This run uses the ASAP7 PDK with modified .lib files. The gates' delay, capacitance and power values were changed, so the results differ from those of the original ASAP7. The other PDK files (.lef, .gds, wire RC) are unchanged.

$ cat config.mk
export PLATFORM = asap7
export DESIGN_NAME = flash_spi_reader
export DESIGN_NICKNAME = d
export VERILOG_FILES = /design/src/rtl/flash_spi_reader.sv
export SDC_FILE = /design/constraint.sdc
export NUM_CORES = 1
export LEC_CHECK = 0
export BC_NLDM_LIB_FILES = /design/modified/asap7sc7p5t_AO_RVT_FF_nldm_211120.lib /design/modified/asap7sc7p5t_INVBUF_RVT_FF_nldm_220122.lib /design/modified/asap7sc7p5t_OA_RVT_FF_nldm_211120.lib /design/modified/asap7sc7p5t_SIMPLE_RVT_FF_nldm_211120.lib /design/modified/asap7sc7p5t_SEQ_RVT_FF_nldm_220123.lib
export BUFFER_PORTS_ARGS = -buffer_cell BUFx4_ASAP7_75t_R
export CAP_MARGIN = 15
export CORE_AREA = 1.2 1.2 12.8 13
export CORNER = BC
export CTS_BUF_LIST = BUFx16f_ASAP7_75t_R
export DETAILED_ROUTE_END_ITERATION = 10
export DIE_AREA = 0 0 14 14.2
export HOLD_SLACK_MARGIN = 15.0
export PLACE_DENSITY = 0.8
export SLEW_MARGIN = 20
export SYNTH_ARGS = -nofsm -noshare
export SYNTH_HDL_FRONTEND = slang
export SYNTH_SLANG_ARGS = --single-unit
$ cat constraint.sdc
# times in ps, capacitances in fF
create_clock -name clk -period 360 [get_ports clk]
set_input_delay 90 -clock clk [delete_from_list [all_inputs] [get_ports clk]]
set_output_delay 90 -clock clk [all_outputs]
set_load 2 [all_outputs]
$ cat src/rtl/flash_spi_reader.sv
// flash_spi_reader
// Read-only SPI master (mode 0) for the boot/program flash. A request from
// the MMU issues a flash READ (0x03) with a 24-bit address and returns one
// 32-bit little-endian word together with a single-cycle rvalid_o pulse.
//
// Ports
//   clk          system clock
//   rst          asynchronous active-low reset
//   req_i        read request, held until accepted (req_i && ready_o)
//   addr_i       flash byte address, sampled only at accept
//   ready_o      block idle, able to accept
//   rvalid_o     one-cycle pulse, rdata_o valid
//   rdata_o      read word, held until the next rvalid_o
//   spi_cs_n_o   flash chip select, active-low
//   spi_sck_o    SPI clock, idle low
//   spi_mosi_o   command/address to flash
//   spi_miso_i   data from flash
module flash_spi_reader #(
    parameter int CLK_DIV = 2  // SCK half-period in clk cycles, 1..255
) (
    input  logic        clk,
    input  logic        rst,
    input  logic        req_i,
    input  logic [23:0] addr_i,
    output logic        ready_o,
    output logic        rvalid_o,
    output logic [31:0] rdata_o,
    output logic        spi_cs_n_o,
    output logic        spi_sck_o,
    output logic        spi_mosi_o,
    input  logic        spi_miso_i
);

    localparam int DIV_W = (CLK_DIV > 1) ? $clog2(CLK_DIV) : 1;
    localparam logic [DIV_W-1:0] DIV_LAST = DIV_W'(CLK_DIV - 1);

    typedef enum logic [1:0] {
        S_IDLE,
        S_SETUP,
        S_SHIFT,
        S_DONE
    } state_t;

    state_t           r_state;
    state_t           w_next;
    logic [DIV_W-1:0] r_div;
    logic [6:0]       r_bit;     // completed bits, 0..64
    logic             r_sck;
    logic [31:0]      r_tx;
    logic [31:0]      r_rx;
    logic [31:0]      r_rdata;
    logic             w_accept;
    logic             w_div_end;
    logic             w_last_bit;

    assign w_accept   = req_i && (r_state == S_IDLE);
    assign w_div_end  = (r_div == DIV_LAST);
    assign w_last_bit = (r_bit == 7'd63);

    // ---------------- FSM ----------------
    always_ff @(posedge clk or negedge rst) begin
        if (!rst) r_state <= S_IDLE;
        else      r_state <= w_next;
    end

    always_comb begin
        w_next = r_state;
        case (r_state)
            S_IDLE:  if (w_accept) w_next = S_SETUP;
            S_SETUP: if (w_div_end) w_next = S_SHIFT;
            // A bit completes at the end of its SCK low phase.
            S_SHIFT: if (w_div_end && !r_sck && w_last_bit) w_next = S_DONE;
            S_DONE:  w_next = S_IDLE;
            default: w_next = S_IDLE;
        endcase
    end

    // ---------------- datapath ----------------
    always_ff @(posedge clk or negedge rst) begin
        if (!rst) begin
            r_div   <= '0;
            r_bit   <= '0;
            r_sck   <= 1'b0;
            r_tx    <= '0;
            r_rx    <= '0;
            r_rdata <= '0;
        end else begin
            case (r_state)
                S_IDLE: begin
                    if (w_accept) begin
                        r_tx  <= {8'h03, addr_i};
                        r_div <= '0;
                        r_bit <= '0;
                        r_sck <= 1'b0;
                    end
                end
                S_SETUP: begin
                    if (w_div_end) begin
                        // First rising SCK: sample MISO on the same edge.
                        r_div <= '0;
                        r_sck <= 1'b1;
                        r_rx  <= {r_rx[30:0], spi_miso_i};
                    end else begin
                        r_div <= r_div + DIV_W'(1);
                    end
                end
                S_SHIFT: begin
                    if (w_div_end) begin
                        r_div <= '0;
                        if (r_sck) begin
                            // Falling SCK: advance MOSI. Zero fill makes MOSI
                            // read 0 through the RX half.
                            r_sck <= 1'b0;
                            r_tx  <= {r_tx[30:0], 1'b0};
                        end else begin
                            r_bit <= r_bit + 7'd1;
                            if (!w_last_bit) begin
                                r_sck <= 1'b1;
                                r_rx  <= {r_rx[30:0], spi_miso_i};
                            end else begin
                                // First received byte sits in r_rx[31:24];
                                // return it as the least significant byte.
                                r_rdata <= {r_rx[7:0], r_rx[15:8],
                                            r_rx[23:16], r_rx[31:24]};
                            end
                        end
                    end else begin
                        r_div <= r_div + DIV_W'(1);
                    end
                end
                default: ;
            endcase
        end
    end

    assign ready_o    = (r_state == S_IDLE);
    assign rvalid_o   = (r_state == S_DONE);
    assign rdata_o    = r_rdata;
    assign spi_cs_n_o = !((r_state == S_SETUP) || (r_state == S_SHIFT));
    assign spi_sck_o  = r_sck;
    assign spi_mosi_o = r_tx[31];

endmodule

$ cat asap7_excerpts/config.mk
# Some lines of asap7/config.mk
# A value set with ?= is a default, which the design's own settings replace.
export DONT_USE_CELLS          = *x1p*_ASAP7* *xp*_ASAP7*
export DONT_USE_CELLS          += SDF* ICG*
export IO_PLACER_H             ?= M4
export IO_PLACER_V             ?= M5
export PLACE_DENSITY ?= 0.60
export MIN_ROUTING_LAYER       ?= M2
export MIN_CLK_ROUTING_LAYER   ?= M4
export MAX_ROUTING_LAYER       ?= M7
$ cat asap7_excerpts/tech.lef
# Some lines of asap7/lef/asap7_tech_1x_201209.lef
LAYER M2
  TYPE ROUTING ;
  DIRECTION HORIZONTAL ;
  WIDTH 0.018 ;
  PITCH 0.045 0.036 ;
END M2
LAYER M3
  TYPE ROUTING ;
  DIRECTION VERTICAL ;
  PITCH 0.036 ;
  WIDTH 0.018 ;
END M3
LAYER M4
  TYPE ROUTING ;
  DIRECTION HORIZONTAL ;
  PITCH 0.048 ;
  WIDTH 0.024 ;
END M4
LAYER M5
  TYPE ROUTING ;
  DIRECTION VERTICAL ;
  PITCH 0.048 ;
  WIDTH 0.024 ;
END M5
LAYER M6
  TYPE ROUTING ;
  DIRECTION HORIZONTAL ;
  PITCH 0.064 ;
  WIDTH 0.032 ;
END M6
LAYER M7
  TYPE ROUTING ;
  DIRECTION VERTICAL ;
  PITCH 0.064 ;
  WIDTH 0.032 ;
  TYPE ROUTING ;
  DIRECTION VERTICAL ;
END M7
# Some lines of asap7/lef/asap7sc7p5t_28_R_1x_220121a.lef
SITE asap7sc7p5t
  CLASS CORE ;
  SIZE 0.054 BY 0.270 ;
END asap7sc7p5t
$ cat asap7_excerpts/setRC.tcl
# Some lines of asap7/setRC.tcl
# kohm/um and fF/um, for estimates until the routed wires are extracted.
set_layer_rc -layer M2 -resistance 4.62311E-02 -capacitance 1.84542E-01
set_layer_rc -layer M3 -resistance 3.63251E-02 -capacitance 1.53955E-01
set_layer_rc -layer M4 -resistance 2.03083E-02 -capacitance 1.89434E-01
set_layer_rc -layer M5 -resistance 1.93005E-02 -capacitance 1.71593E-01
set_layer_rc -layer M6 -resistance 1.18619E-02 -capacitance 1.76146E-01
set_layer_rc -layer M7 -resistance 1.25311E-02 -capacitance 1.47030E-01
set_wire_rc -signal -resistance 3.23151E-02 -capacitance 1.73323E-01
set_wire_rc -clock -resistance 5.13971E-02 -capacitance 1.44549E-01
$ cat asap7_excerpts/modified/cells.lib
/* modified .lib: these are not the original PDK's values */
/* An excerpt, not the whole library; the values are the modified ones that the flow read. It holds,
   for a selection of cell families, the type with the most instances after synthesis of run 1. Some
   cells of the worst setup path after layout of run 1 are included. Some of that path's arcs have
   their delay table, with only the index points near the path's slews and loads. Where several
   tables fit an arc's edges, the slowest sets its delay; tables that set no delay on this path are
   left out. Further tables are examples, with their first few index points only. All files have the
   units and conditions of the first. Everything else is left out. */
/* /design/modified/asap7sc7p5t_AO_RVT_FF_nldm_211120.lib (modified) */
library (asap7sc7p5t_AO_RVT_FF_nldm_211120) {
  delay_model : table_lookup;
  capacitive_load_unit (1,ff);
  leakage_power_unit : "1pW";
  time_unit : "1ps";
  voltage_unit : "1V";
  nom_voltage : 0.77;
  lu_table_template (delay_template_7x7_x1) {
    variable_1 : input_net_transition;
    variable_2 : total_output_net_capacitance;
  }
  power_lut_template (power_template_7x7_x1) {
    variable_1 : input_transition_time;
    variable_2 : total_output_net_capacitance;
  }
  cell (AOI21x1_ASAP7_75t_R) {
    area : 0.11664;
    leakage_power () {
      value : 155.122;
    }
    pin (Y) {
      direction : output;
      function : "(!A1 * !B) + (!A2 * !B)";
      timing () {
        related_pin : "A1";
        timing_sense : negative_unate;
        timing_type : combinational;
        cell_rise (delay_template_7x7_x1) {
          index_1 ("5, 10");
          index_2 ("0.36, 0.72");
          values ( \
            "7.51986, 8.82551", \
            "8.70452, 10.156" \
          );
        }
      }
      internal_power () {
        related_pin : "B";
        when : "(!A1 * !A2)";
        rise_power (power_template_7x7_x1) {
          index_1 ("5, 10, 20");
          index_2 ("0.36, 0.72, 1.44");
          values ( \
            "0.253344, 0.257074, 0.260951", \
            "0.249081, 0.25115, 0.2548", \
            "0.252392, 0.253132, 0.25446" \
          );
        }
      }
    }
    pin (A1) {
      direction : input;
      capacitance : 1.45055;
      rise_capacitance : 1.43124;
      fall_capacitance : 1.45055;
    }
    pin (A2) {
      direction : input;
      capacitance : 1.27503;
      rise_capacitance : 1.27394;
      fall_capacitance : 1.27503;
    }
    pin (B) {
      direction : input;
      capacitance : 1.4527;
      rise_capacitance : 1.4527;
      fall_capacitance : 1.44978;
    }
  }
}
/* /design/modified/asap7sc7p5t_INVBUF_RVT_FF_nldm_220122.lib (modified) */
library (asap7sc7p5t_INVBUF_RVT_FF_nldm_211120) {
  lu_table_template (delay_template_7x7_x1) {
    variable_1 : input_net_transition;
    variable_2 : total_output_net_capacitance;
  }
  cell (BUFx2_ASAP7_75t_R) {
    area : 0.0729;
    leakage_power () {
      value : 126.119;
    }
    pin (Y) {
      direction : output;
      function : "A";
    }
    pin (A) {
      direction : input;
      capacitance : 0.8194;
      rise_capacitance : 0.8194;
      fall_capacitance : 0.818923;
    }
  }
  cell (BUFx3_ASAP7_75t_R) {
    area : 0.08748;
    pin (Y) {
      direction : output;
      function : "A";
      timing () {
        related_pin : "A";
        timing_sense : positive_unate;
        timing_type : combinational;
        cell_rise (delay_template_7x7_x1) {
          index_1 ("20, 40, 80, 160");
          index_2 ("5.76, 11.52, 23.04");
          values ( \
            "24.2693, 30.5336, 42.7756", \
            "28.632, 35.0061, 47.1939", \
            "34.354, 40.7524, 53.0133", \
            "41.7171, 48.1006, 60.2787" \
          );
        }
      }
    }
    pin (A) {
      direction : input;
      capacitance : 0.984788;
      rise_capacitance : 0.98458;
      fall_capacitance : 0.984788;
    }
  }
  cell (BUFx4_ASAP7_75t_R) {
    area : 0.10206;
    pin (Y) {
      direction : output;
      function : "A";
      timing () {
        related_pin : "A";
        timing_sense : positive_unate;
        timing_type : combinational;
        cell_fall (delay_template_7x7_x1) {
          index_1 ("5, 10, 20");
          index_2 ("2.88, 5.76, 11.52");
          values ( \
            "22.5473, 25.5998, 30.6676", \
            "24.339, 27.4474, 32.5335", \
            "28.4668, 31.557, 36.6409" \
          );
        }
      }
    }
    pin (A) {
      direction : input;
      capacitance : 0.826392;
      rise_capacitance : 0.826392;
      fall_capacitance : 0.825714;
    }
  }
  cell (INVx1_ASAP7_75t_R) {
    area : 0.04374;
    leakage_power () {
      value : 52.8382;
    }
    pin (Y) {
      direction : output;
      function : "!A";
      timing () {
        related_pin : "A";
        timing_sense : negative_unate;
        timing_type : combinational;
        cell_rise (delay_template_7x7_x1) {
          index_1 ("5, 10");
          index_2 ("0.72, 1.44, 2.88");
          values ( \
            "5.81731, 8.02926, 12.3606", \
            "7.47277, 9.91282, 14.2247" \
          );
        }
      }
    }
    pin (A) {
      direction : input;
      capacitance : 0.881994;
      rise_capacitance : 0.881945;
      fall_capacitance : 0.881994;
    }
  }
}
/* /design/modified/asap7sc7p5t_OA_RVT_FF_nldm_211120.lib (modified) */
library (asap7sc7p5t_OA_RVT_FF_nldm_211120) {
  lu_table_template (delay_template_7x7_x1) {
    variable_1 : input_net_transition;
    variable_2 : total_output_net_capacitance;
  }
  power_lut_template (power_template_7x7_x1) {
    variable_1 : input_transition_time;
    variable_2 : total_output_net_capacitance;
  }
  cell (OA211x2_ASAP7_75t_R) {
    area : 0.11664;
    leakage_power () {
      value : 206.556;
    }
    pin (Y) {
      direction : output;
      function : "(A1 * B * C) + (A2 * B * C)";
      timing () {
        related_pin : "A1";
        timing_sense : positive_unate;
        timing_type : combinational;
        cell_rise (delay_template_7x7_x1) {
          index_1 ("5, 10");
          index_2 ("1.44, 2.88");
          values ( \
            "20.5205, 23.5781", \
            "22.0254, 24.9815" \
          );
        }
      }
      internal_power () {
        related_pin : "C";
        when : "(!A1 * A2 * B)";
        rise_power (power_template_7x7_x1) {
          index_1 ("5, 10, 20");
          index_2 ("1.44, 2.88, 5.76");
          values ( \
            "0.314432, 0.322652, 0.335304", \
            "0.311516, 0.319458, 0.332219", \
            "0.307897, 0.314607, 0.31852" \
          );
        }
      }
    }
    pin (A1) {
      direction : input;
      capacitance : 0.638576;
      rise_capacitance : 0.633234;
      fall_capacitance : 0.638576;
    }
    pin (A2) {
      direction : input;
      capacitance : 0.673094;
      rise_capacitance : 0.672679;
      fall_capacitance : 0.673094;
    }
    pin (B) {
      direction : input;
      capacitance : 0.51568;
      rise_capacitance : 0.51568;
      fall_capacitance : 0.507743;
    }
    pin (C) {
      direction : input;
      capacitance : 0.527768;
      rise_capacitance : 0.527768;
      fall_capacitance : 0.518188;
    }
  }
}
/* /design/modified/asap7sc7p5t_SIMPLE_RVT_FF_nldm_211120.lib (modified) */
library (asap7sc7p5t_SIMPLE_RVT_FF_nldm_250407) {
  lu_table_template (delay_template_7x7) {
    variable_1 : input_net_transition;
    variable_2 : total_output_net_capacitance;
  }
  cell (AND3x1_ASAP7_75t_R) {
    area : 0.08748;
    cell_leakage_power : 67.0616;
    leakage_power () {
      value : 67.0616;
    }
    pin (Y) {
      direction : output;
      function : "(A * B * C)";
      timing () {
        related_pin : "A";
        timing_sense : positive_unate;
        timing_type : combinational;
        cell_rise (delay_template_7x7) {
          index_1 ("5, 10, 20");
          index_2 ("0.72, 1.44, 2.88");
          values ( \
            "20.043, 23.3005, 28.8629", \
            "21.6409, 24.8803, 30.434", \
            "24.8082, 28.0646, 33.6359" \
          );
        }
      }
    }
    pin (A) {
      direction : input;
      capacitance : 0.888518;
      rise_capacitance : 0.887294;
      fall_capacitance : 0.888518;
    }
    pin (B) {
      direction : input;
      capacitance : 0.832928;
      rise_capacitance : 0.832928;
      fall_capacitance : 0.817735;
    }
    pin (C) {
      direction : input;
      capacitance : 0.877767;
      rise_capacitance : 0.877767;
      fall_capacitance : 0.86153;
    }
  }
  cell (NAND2x1_ASAP7_75t_R) {
    area : 0.08748;
    cell_leakage_power : 104.423;
    leakage_power () {
      value : 104.423;
    }
    pin (Y) {
      direction : output;
      function : "(!A) + (!B)";
      timing () {
        related_pin : "A";
        timing_sense : negative_unate;
        timing_type : combinational;
        cell_rise (delay_template_7x7) {
          index_1 ("5, 10");
          index_2 ("0.72, 1.44, 2.88");
          values ( \
            "6.51415, 8.19605, 11.4654", \
            "7.89094, 9.58289, 12.8745" \
          );
        }
      }
    }
    pin (A) {
      direction : input;
      capacitance : 1.51057;
      rise_capacitance : 1.51057;
      fall_capacitance : 1.46343;
    }
    pin (B) {
      direction : input;
      capacitance : 1.51277;
      rise_capacitance : 1.51052;
      fall_capacitance : 1.51277;
    }
  }
  cell (NOR2x1_ASAP7_75t_R) {
    area : 0.08748;
    cell_leakage_power : 47.2491;
    leakage_power () {
      value : 47.2491;
    }
    pin (Y) {
      direction : output;
      function : "(!A * !B)";
      timing () {
        related_pin : "A";
        timing_sense : negative_unate;
        timing_type : combinational;
        cell_rise (delay_template_7x7) {
          index_1 ("5, 10");
          index_2 ("0.72, 1.44, 2.88");
          values ( \
            "9.6102, 12.2858, 17.519", \
            "11.3364, 14.0974, 19.3568" \
          );
        }
      }
    }
    pin (A) {
      direction : input;
      capacitance : 1.61237;
      rise_capacitance : 1.55807;
      fall_capacitance : 1.61237;
    }
    pin (B) {
      direction : input;
      capacitance : 1.6342;
      rise_capacitance : 1.6342;
      fall_capacitance : 1.6313;
    }
  }
  cell (OR3x1_ASAP7_75t_R) {
    area : 0.08748;
    cell_leakage_power : 138.333;
    leakage_power () {
      value : 138.333;
    }
    pin (Y) {
      direction : output;
      function : "(A) + (B) + (C)";
      timing () {
        related_pin : "A";
        timing_sense : positive_unate;
        timing_type : combinational;
        cell_rise (delay_template_7x7) {
          index_1 ("5, 10");
          index_2 ("0.72, 1.44");
          values ( \
            "13.081, 15.8066", \
            "14.9238, 17.6528" \
          );
        }
      }
    }
    pin (A) {
      direction : input;
      capacitance : 0.823656;
      rise_capacitance : 0.823656;
      fall_capacitance : 0.822108;
    }
    pin (B) {
      direction : input;
      capacitance : 0.772616;
      rise_capacitance : 0.75784;
      fall_capacitance : 0.772616;
    }
    pin (C) {
      direction : input;
      capacitance : 0.814298;
      rise_capacitance : 0.797785;
      fall_capacitance : 0.814298;
    }
  }
  cell (TIEHIx1_ASAP7_75t_R) {
    area : 0.04374;
    cell_leakage_power : 1.07241;
    leakage_power () {
      value : 1.07241;
    }
    pin (H) {
      direction : output;
      function : "1";
    }
  }
  cell (XNOR2x2_ASAP7_75t_R) {
    area : 0.16038;
    cell_leakage_power : 248.528;
    leakage_power () {
      value : 248.528;
    }
    pin (Y) {
      direction : output;
      function : "(A * B) + (!A * !B)";
      timing () {
        related_pin : "A";
        timing_sense : negative_unate;
        timing_type : combinational;
        when : "!B";
        cell_fall (delay_template_7x7) {
          index_1 ("40, 80");
          index_2 ("1.44, 2.88, 5.76");
          values ( \
            "36.5105, 39.4869, 44.4041", \
            "41.6733, 44.6434, 49.5754" \
          );
        }
      }
    }
    pin (A) {
      direction : input;
      capacitance : 1.24458;
      rise_capacitance : 1.2372;
      fall_capacitance : 1.24458;
    }
    pin (B) {
      direction : input;
      capacitance : 1.16649;
      rise_capacitance : 1.16649;
      fall_capacitance : 1.05595;
    }
  }
}
/* /design/modified/asap7sc7p5t_SEQ_RVT_FF_nldm_220123.lib (modified) */
library (asap7sc7p5t_SEQ_RVT_FF_nldm_220123) {
  lu_table_template (delay_template_7x7) {
    variable_1 : input_net_transition;
    variable_2 : total_output_net_capacitance;
  }
  power_lut_template (passive_power_template_7x1) {
    variable_1 : input_transition_time;
  }
  cell (DFFASRHQNx1_ASAP7_75t_R) {
    area : 0.37908;
    leakage_power () {
      value : 219.272;
    }
    pin (QN) {
      direction : output;
      function : "IQN";
      timing () {
        related_pin : "CLK";
        timing_sense : non_unate;
        timing_type : rising_edge;
        cell_rise (delay_template_7x7) {
          index_1 ("10, 20");
          index_2 ("5.76, 11.52, 23.04");
          values ( \
            "65.5607, 84.3707, 119.389", \
            "68.6509, 87.4538, 122.472" \
          );
        }
      }
    }
    pin (CLK) {
      direction : input;
      capacitance : 0.75976;
      rise_capacitance : 0.75976;
      fall_capacitance : 0.759467;
      internal_power () {
        when : "(!D * !RESETN * !SETN * !QN)";
        rise_power (passive_power_template_7x1) {
          index_1 ("5, 10, 20");
          values ( \
            "0.29436, 0.290101, 0.285975" \
          );
        }
      }
    }
    pin (D) {
      direction : input;
      capacitance : 0.941378;
      rise_capacitance : 0.941378;
      fall_capacitance : 0.936972;
    }
    pin (RESETN) {
      direction : input;
      capacitance : 1.21239;
      rise_capacitance : 1.21239;
      fall_capacitance : 1.20846;
    }
    pin (SETN) {
      direction : input;
      capacitance : 1.75833;
      rise_capacitance : 1.75479;
      fall_capacitance : 1.75833;
    }
    ff (IQN,IQNN) {
      clear : "!SETN";
      clocked_on : "CLK";
      next_state : "!D";
      preset : "!RESETN";
    }
  }
}
Results with the modified .lib:
### Use of the excerpt's cells after synthesis of run 1

Instances and area:

| library cell | count | area of all instances (sq um) |
|---|---|---|
| DFFASRHQNx1 | 107 | 40.562 |
| INVx1 | 74 | 3.237 |
| AOI21x1 | 57 | 6.648 |
| OA211x2 | 56 | 6.532 |
| BUFx2 | 36 | 2.624 |
| AND3x1 | 35 | 3.062 |
| OR3x1 | 35 | 3.062 |
| NAND2x1 | 6 | 0.525 |
| NOR2x1 | 3 | 0.262 |
| BUFx3 | 2 | 0.175 |
| XNOR2x2 | 1 | 0.160 |
| TIEHIx1 | 1 | 0.044 |
| other types (19) | 79 | 10.439 |
| all cells | 492 | 77.332 |

### Slew, load and delay along the final worst setup path of run 1

Loads are pin plus wire capacitance. Wire resistance can move a delay away from a plain table lookup.

| start of the path | value |
|---|---|
| path type | register to output |
| clock arrival at the launching flip-flop | 50.6 ps |

Arcs:

| library cell | timing arc | transitions | wire delay to the input (ps) | input transition (ps) | load (fF) | cell delay (ps) |
|---|---|---|---|---|---|---|
| DFFASRHQNx1 | CLK -> QN | rise -> rise | 0.0 | 14.3 | 8.85 | 76.5 |
| BUFx3 | A -> Y | rise -> rise | 0.3 | 72.8 | 16.92 | 43.5 |
| XNOR2x2 | A -> Y | rise -> fall | 4.2 | 49.6 | 3.98 | 42.5 |
| BUFx4 | A -> Y | fall -> fall | 0.2 | 18.6 | 2.20 | 27.1 |

| end of the path | value |
|---|---|
| arrival time | 245.1 ps |
| data required time | 270.0 ps |
| path slack | 24.9 ps |

Results with the modified .lib:
==> results of run 1 <==
==> final cells by class <==
| cell class | count | share of cell area (%) |
|---|---|---|
| clock buffer | 9 | 3.115 |
| clock inverter | 5 | 0.3619 |
| inverter | 74 | 3.493 |
| multi-input combinational | 268 | 32.13 |
| sequential | 107 | 43.77 |
| tap | 86 | 2.706 |
| tie | 107 | 5.050 |
| timing repair buffer | 84 | 9.377 |
==> layout by cell type, fill, tap and decap left out <==
| master | Yosys | final |
|---|---|---|
| OR3x1_ASAP7_75t_R | 35 | 35 |
| OAI21x1_ASAP7_75t_R | 8 | 8 |
| BUFx4_ASAP7_75t_R | 0 | 64 |
| AO221x2_ASAP7_75t_R | 0 | 1 |
| NOR3x2_ASAP7_75t_R | 1 | 1 |
| AO21x1_ASAP7_75t_R | 8 | 8 |
| INVx2_ASAP7_75t_R | 0 | 1 |
| OA21x2_ASAP7_75t_R | 3 | 3 |
| OR4x1_ASAP7_75t_R | 1 | 1 |
| AOI22x1_ASAP7_75t_R | 32 | 32 |
| BUFx6f_ASAP7_75t_R | 1 | 7 |
| NOR2x1_ASAP7_75t_R | 3 | 3 |
| AOI21x1_ASAP7_75t_R | 57 | 57 |
| INVx4_ASAP7_75t_R | 0 | 1 |
| AND5x1_ASAP7_75t_R | 2 | 2 |
| TIEHIx1_ASAP7_75t_R | 1 | 107 |
| OR4x2_ASAP7_75t_R | 1 | 1 |
| AO221x1_ASAP7_75t_R | 2 | 1 |
| OR2x2_ASAP7_75t_R | 2 | 2 |
| AO32x1_ASAP7_75t_R | 3 | 3 |
| AND2x2_ASAP7_75t_R | 6 | 6 |
| XNOR2x2_ASAP7_75t_R | 1 | 1 |
| BUFx3_ASAP7_75t_R | 2 | 13 |
| OA211x2_ASAP7_75t_R | 56 | 56 |
| AND4x1_ASAP7_75t_R | 2 | 2 |
| INVx1_ASAP7_75t_R | 74 | 75 |
| INVx3_ASAP7_75t_R | 0 | 2 |
| AND3x1_ASAP7_75t_R | 35 | 35 |
| DFFASRHQNx1_ASAP7_75t_R | 107 | 107 |
| OA31x2_ASAP7_75t_R | 1 | 1 |
| NAND2x1_ASAP7_75t_R | 6 | 6 |
| BUFx16f_ASAP7_75t_R | 0 | 9 |
| AO22x1_ASAP7_75t_R | 1 | 1 |
| AND4x2_ASAP7_75t_R | 1 | 1 |
| OAI22x1_ASAP7_75t_R | 1 | 1 |
==> kinds of logic after synthesis <==
group | Yosys count | share of synthesized area [%]
compound gates | 172 | 27.06
buf+inv | 116 | 9.012
flops | 107 | 52.45
simple gates | 95 | 11.22
xor+xnor | 1 | 0.2074
other cells | 1 | 0.05656
==> sequential cells by signal, indices dropped and copies added (netlist names) <==
| name | count |
|---|---|
| r_tx | 32 |
| rdata_o | 32 |
| r_bit | 7 |
| r_rx | 32 |
| spi_sck_o | 1 |
| r_div | 1 |
| r_state | 2 |
==> worst max-delay path: stages, from the launching register on <==
cell	delay (ps)
DFFASRHQNx1_ASAP7_75t_R	76
BUFx3_ASAP7_75t_R	44
XNOR2x2_ASAP7_75t_R	42
BUFx4_ASAP7_75t_R	27
==> routing by layer <==
metal / vias to the layer above / part of all wire (%)
M2: 2957 / 34
M3: 347 / 53
M6: 0 / 0
M1: 1930 / -
M7: - / 0
M5: 0 / 3.1
M4: 44 / 9.7
==> worst paths after layout <==
path | start | end | slack [ps]
min | r_tx[28]$_DFFE_PN0P_ | r_tx[28]$_DFFE_PN0P_ | 45
min in group asynchronous | rst | rdata_o[28]$_DFFE_PN0P_ | 55
max in group asynchronous | rst | r_tx[16]$_DFFE_PN0P_ | 200
max reg2reg | r_state[1]$_DFFE_PN0P_ | r_bit[1]$_DFFE_PN0P_ | 38
max | r_state[1]$_DFFE_PN0P_ | spi_cs_n_o | 25
min reg2reg | r_tx[28]$_DFFE_PN0P_ | r_tx[28]$_DFFE_PN0P_ | 45
==> power groups by stage <==
stage          Sequential [mW]  Clock (mW)  Combinational [mW]
6_report                 0.257       0.537              0.0550
5_1_grt                  0.257       0.552              0.0577
4_1_cts                  0.258       0.539              0.0545
3_5_place_dp             0.264           0              0.0545
3_3_place_gp             0.264           0              0.0541
2_1_floorplan            0.263           0              0.0251
==> key figures, run 1 <==
Synthesis
  • Share of the synthesized area in the top cell type: between 50% and 60%
  • Async set or reset register ratio after synthesis: 100.0%
  • Cells after synthesis: about 490
  • Primary flip-flop cell chosen by synthesis mapping: DFFASRHQNx1_ASAP7_75t_R
  • Number of unique standard cell types used by synthesis: 31
  • FF+latch count, synth: around 110
  • Cell with the most instances after synthesis: DFFASRHQNx1_ASAP7_75t_R
  • Yosys warning count: 1
  • Sequential area share after synthesis: 52.45%
  • Top cells by area in the synthesized netlist: DFFASRHQNx1_ASAP7_75t_R, AOI21x1_ASAP7_75t_R, OA211x2_ASAP7_75t_R
  • Post-synth design cell area: approximately 77 sq um
  • Post-synth top cells: DFFASRHQNx1_ASAP7_75t_R, INVx1_ASAP7_75t_R, AOI21x1_ASAP7_75t_R
  • Yosys top cell by area: DFFASRHQNx1_ASAP7_75t_R
  • Mean Syn Cell Area: roughly 0.16 sq um

Place
  • Total placed instance area: slightly below 90 sq um
  • Cells after DPL: about 730
  • Detailed-placement wirelength estimate: 981.2 um
  • Pre-CTS setup slack: approximately 54 ps
  • Global placer's final weighted congestion: 0.5157
  • Count of input and output buffers: 64

Finish
  • Number of inserted filler cells in the final layout: about 670
  • Post-route core utilization: 69.07%
  • Number of nets in the final layout: 679
  • Final instance area: about 93 sq um
  • Area occupied by registers: approximately 41 sq um
  • Non-filler instance count after layout: between 700 and 800
  • Total area of multi-input combinational cells: between 20 and 30 sq um
  • Diodes inserted: 0
  • Layout area overhead: 19.83%
  • Share of final-layout standard cells stronger than drive strength 1: approximately 26%

Global route
  • GRT Overall Usage: under 10%
  • Wire length of the first global-routing pass: ~2.3 mm
  • GRT M4 Usage: under 10%
  • M3 capacity usage during global routing: a little under a fifth
  • M2 track utilization from global routing: roughly 20%
  • Busiest layer in global routing: M2
  • Largest net degree at the start of global routing: 45
  • Grt total ovfl: 0
  • Vias in the first global route: 4904

Timing
  • Final Max Tran Viols: 0
  • Setup TNS: 0 ps
  • Portion of the clock cycle consumed by the worst path in the final layout: between 90% and 100%
  • Post-route worst setup slack: between 20 and 25 ps
  • Clock tree skew after final layout: around 4.8 ps
  • RSZ-0062 raised after global routing: false
  • Total of endpoints with negative setup slack in the final report: 0
  • Hold_ws: 45.31 ps
  • Worst Max-Slew Pin Slew: 163.0 ps
  • Top achievable clock speed: slightly below 3 GHz
  • Crit path time final: between 300 and 400 ps
  • Relative slew margins: about half
  • Hold violation total from the final report: 0

Floorplanning
  • Core Area: 134.2 sq um
  • Die area: about 200 sq um
  • Site row count: 43
  • IO Pins: 65
  • Die extent in y: between 10 and 15 um
  • Die W: approximately 14 um
  • Starting utilization of the core area: between 50% and 60%

Routing
  • Sum of M4 wire segment lengths after detailed routing: roughly 130 um
  • Wirelength, routed: between 1 and 1.5 mm
  • Final routed wire length divided by cell count: 1.859 um
  • DRC Markers: 0
  • Vias: between 5000 and 6000
  • Post-route M2 wirelength: 472 um
  • Number of DRC markers in iteration 0: ~150
  • Count of TritonRoute iterations in the first routing pass: 4
  • Wire length on M3: roughly 730 um
  • ANT nets after route: 0
  • Post-DR vias/cell: 7.132

Clocking
  • Clock tree root buffer cell: BUFx16f_ASAP7_75t_R
  • Number of buffers inserted by hold repair at cts: 0
  • Clock latency on the worst-skew pair: around 52 ps
  • Worst-case clock buffer depth: 2
  • Buffer count from post-CTS setup fixing: 0
  • Cts repair resizes: 0
  • Clock transition at path regs: 14 ps
  • CTS tree: built
  • Inserted Clock Buffers: 9
  • H-tree depth: 3
  • Clock Sink Count: around 110

Worst hold path
  • Type of the tightest min-delay check: reg -> reg
  • Hold path depth: 1

Worst setup path
  • Startpoint type of the worst setup path: flop
  • Endpoint type of the worst setup path: primary output
  • Count of cells along the worst register-to-register path: 5
  • Arrival time worst endpoint: approximately 250 ps
  • Max FO, Critical Path: 16
  • Data required time at the worst endpoint: 270 ps
  • WS Path Type: reg -> out

Status
  • Outcome: finished clean

Power
  • Sequential fraction of design power: 30.3%
  • Fraction of power consumed by the clock network: 63.2%
  • Power Internal: about 0.58 mW
  • Sw power: 0.2707 mW
  • Net Sw Frac: a little under a third
  • Power after layout: around 0.85 mW
  • Cell Pwr Density: roughly 9000 nW/um^2
  • Leakage power summed over all cells: 76.55 nW
  • Worst supply voltage drop on vdd: ~0.0058 V
  • Portion of total power attributed to combinational logic: around 6.5%

Run
  • Maxcap violations: 0
Note: power is estimated with default switching activity, not from simulation.
==> run 2, diff against run 1 <==
--- a/config.mk
+++ b/config.mk
@@ -6,7 +6,7 @@
 export NUM_CORES = 1
 export LEC_CHECK = 0
 export BC_NLDM_LIB_FILES = /design/modified/asap7sc7p5t_AO_RVT_FF_nldm_211120.lib /design/modified/asap7sc7p5t_INVBUF_RVT_FF_nldm_220122.lib /design/modified/asap7sc7p5t_OA_RVT_FF_nldm_211120.lib /design/modified/asap7sc7p5t_SIMPLE_RVT_FF_nldm_211120.lib /design/modified/asap7sc7p5t_SEQ_RVT_FF_nldm_220123.lib
-export BUFFER_PORTS_ARGS = -buffer_cell BUFx4_ASAP7_75t_R
+export BUFFER_PORTS_ARGS = -buffer_cell BUFx2_ASAP7_75t_R
 export CAP_MARGIN = 15
 export CORE_AREA = 1.2 1.2 12.8 13
 export CORNER = BC
Results with the modified .lib:
==> key figures, run 2 (synthesis gave the netlist of run 1 again) <==
Power
  • Sw power: 0.2827 mW (+4.4%)
  • Leakage power summed over all cells: 73.20 nW (-4.4%)
  • Fraction of power consumed by the clock network: 64.3% (+1.1 points)
  • Worst supply voltage drop on vdd: 0.004794 V (-18%)
  • Net Sw Frac: 32.94% (+1.1 points)
  • Cell Pwr Density: 9436 nW/um^2 (+3.0%)
  • Sequential fraction of design power: 30.0% (-0.3 points)
  • Portion of total power attributed to combinational logic: 5.8% (-0.7 points)
  • Power Internal: 0.5754 mW (-0.49%)

Routing
  • Number of DRC markers in iteration 0: 222 (+44%)
  • Vias: 5378 (+1.9%)
  • Final routed wire length divided by cell count: 1.938 um (+4.2%)
  • Post-DR vias/cell: 7.248 (+1.6%)
  • Wirelength, routed: 1.438 mm (+4.5%)
  • Count of TritonRoute iterations in the first routing pass: 4 (unchanged)
  • ANT nets after route: 0 (unchanged)
  • DRC Markers: 0 (unchanged)

Clocking
  • H-tree depth: 3 (unchanged)
  • Clock tree root buffer cell: BUFx16f_ASAP7_75t_R
  • Buffer count from post-CTS setup fixing: 0 (unchanged)
  • Number of buffers inserted by hold repair at cts: 0 (unchanged)
  • CTS tree: built
  • Clock transition at path regs: 16 ps (+2 ps)
  • Cts repair resizes: 0 (unchanged)
  • Worst-case clock buffer depth: 2 (unchanged)
  • Inserted Clock Buffers: 9 (unchanged)
  • Clock latency on the worst-skew pair: 53 ps (about the same)
  • Clock Sink Count: 107 (unchanged)

Timing
  • Hold_ws: 44.70 ps (-0.6090 ps)
  • Top achievable clock speed: 3.114 GHz (+4.3%)
  • Crit path time final: 321.2 ps (-13.94 ps)
  • RSZ-0062 raised after global routing: false
  • Final Max Tran Viols: 0 (unchanged)
  • Worst Max-Slew Pin Slew: 138.7 ps (-24.29 ps)
  • Clock tree skew after final layout: 5.211 ps (+0.3721 ps)
  • Setup TNS: 0 ps (unchanged)
  • Relative slew margins: 56.65% (+7.6 points)
  • Total of endpoints with negative setup slack in the final report: 0 (unchanged)
  • Portion of the clock cycle consumed by the worst path in the final layout: 89.21% (-3.9 points)
  • Hold violation total from the final report: 0 (unchanged)

Worst hold path
  • Launch instance of the worst min-delay path: r_tx[26]$_DFFE_PN0P_
  • Hold path depth: 1 (unchanged)
  • Type of the tightest min-delay check: reg -> reg
  • Terminating pin of the worst hold path: r_tx[26]$_DFFE_PN0P_

Worst setup path
  • Capturing point of the worst reg2reg path: r_rx[0]$_DFFE_PN0P_
  • Bufs and invs on worst path: 1 (-1)
  • Cell type group with the largest total delay on the critical path: simple AND/OR/NAND/NOR gates
  • Count of cells along the worst register-to-register path: 5 (unchanged)
  • Arrival time worst endpoint: 355 ps (+110 ps)
  • R2R Path Start: r_bit[0]$_DFFE_PN0P_
  • Max FO, Critical Path: 25 (+9)
  • Data required time at the worst endpoint: 394 ps (+124 ps)
  • Ordered cell list for the critical path: OR4x2 -> NOR3x2 -> AO221x2 -> BUFx6f -> AO22x1
  • WS Path Type: reg -> reg
  • Startpoint type of the worst setup path: flop
  • Worst path slowest cell: DFFASRHQNx1_ASAP7_75t_R
  • Slowest stage delay, CP: 68 ps (-9 ps)
  • Endpoint type of the worst setup path: flop
  • Setup slack, reg-to-reg: 39 ps (about the same)

Finish
  • Diodes inserted: 0 (unchanged)
  • Number of nets in the final layout: 680 (+0.15%)
  • Layout area overhead: 17.61%
  • Number of inserted filler cells in the final layout: 671 (+0.30%)
  • Commonest cells after routing, fill and taps aside: DFFASRHQNx1_ASAP7_75t_R, TIEHIx1_ASAP7_75t_R, INVx1_ASAP7_75t_R, BUFx2_ASAP7_75t_R, AOI21x1_ASAP7_75t_R
  • Share of final-layout standard cells stronger than drive strength 1: 26.22% (+0.23 points)

Global route
  • Wire length of the first global-routing pass: 2.374 mm (+2.2%)
  • Vias in the first global route: 4935 (+0.63%)
  • Largest net degree at the start of global routing: 43 (-4.4%)
  • GRT Overall Usage: 9.070% (+0.14 points)
  • Grt total ovfl: 0 (unchanged)

Floorplanning
  • Die extent in y: 14.20 um (unchanged)
  • Die area: 198.8 sq um (unchanged)
  • IO Pins: 65 (unchanged)
  • Starting utilization of the core area: 57.64% (unchanged)
  • Site row count: 43 (unchanged)
  • Die W: 14 um (unchanged)
  • Core Area: 134.2 sq um (unchanged)

Place
  • Detailed-placement wirelength estimate: 1.001 mm (+2.0%)
  • Count of input and output buffers: 64 (unchanged)
  • Global placer's final weighted congestion: 0.5127 (-0.58%)

Run
  • Maxcap violations: 0 (unchanged)

Status
  • Outcome: finished clean
## run 2: cell count changes in the layout (fill, tap and decap cells not counted), sizes merged
cell,delta
INV,+1
BUF,+1
## run 2: area by class of cell
type                            instances  area [sq um]  area share [%]
Timing Repair Buffer                   85         6.823           7.502
Tap cell                               86         2.508           2.757
Inverter                               74         3.237           3.559
Sequential cell                       107         40.56           44.60
Tie cell                              107         4.680           5.146
Clock inverter                          6        0.4811          0.5290
Clock buffer                            9         2.887           3.174
Multi-Input combinational cell        268         29.77           32.73
## run 2: power groups by stage
stage | logic, mW | clock network [mW] | registers, mW
3_5_place_dp | 0.0489 | 0 | 0.264
6_report | 0.0495 | 0.551 | 0.257
5_1_grt | 0.0521 | 0.565 | 0.257
2_1_floorplan | 0.0251 | 0 | 0.263
4_1_cts | 0.0490 | 0.553 | 0.257
3_3_place_gp | 0.0484 | 0 | 0.264
## run 2: worst max-delay path by stage
stage,endpoint,startpoint,slack [ps],cells after the start
after floorplan,r_rx[0]$_DFFE_PN0P_,r_bit[0]$_DFFE_PN0P_,90,5
after global placement,r_rx[0]$_DFFE_PN0P_,r_bit[0]$_DFFE_PN0P_,57,5
after detailed placement,r_rx[0]$_DFFE_PN0P_,r_bit[0]$_DFFE_PN0P_,54,5
after CTS,r_rx[0]$_DFFE_PN0P_,r_bit[0]$_DFFE_PN0P_,49,5
after global routing,r_rx[0]$_DFFE_PN0P_,r_bit[0]$_DFFE_PN0P_,42,5
final,r_rx[0]$_DFFE_PN0P_,r_bit[0]$_DFFE_PN0P_,39,5
## run 2: metrics by stage
stage / instances / setup slack [ps] / total power, mW / area (sq um) / util (%)
floorplan: 598 / 90.49 / 0.2886 / 81.97 / -
global placement: 726 / 57.37 / 0.3123 / 87.44 / 65.17
detailed placement: 726 / 54.23 / 0.3129 / 87.44 / 65.17
CTS: 741 / 49.01 / 0.8596 / 90.80 / 67.68
global route: 742 / 42.31 / 0.8741 / 90.95 / 67.79
finish: 742 / 38.84 / 0.8582 / 90.95 / 67.79
## run 2: routing by layer
| layer | vias to the layer above | part of all wire [%] | wire length, um | track usage, % |
|---|---|---|---|---|
| M1 | 1933 | - | - | - |
| M2 | 3018 | 33 | 479 | 20.37 |
| M3 | 382 | 52 | 749 | 19.07 |
| M4 | 45 | 12 | 167 | 2.436 |
| M5 | 0 | 2.9 | 41 | 2.500 |
| M6 | 0 | 0 | 0 | 0 |
| M7 | - | 0 | 0 | 0 |
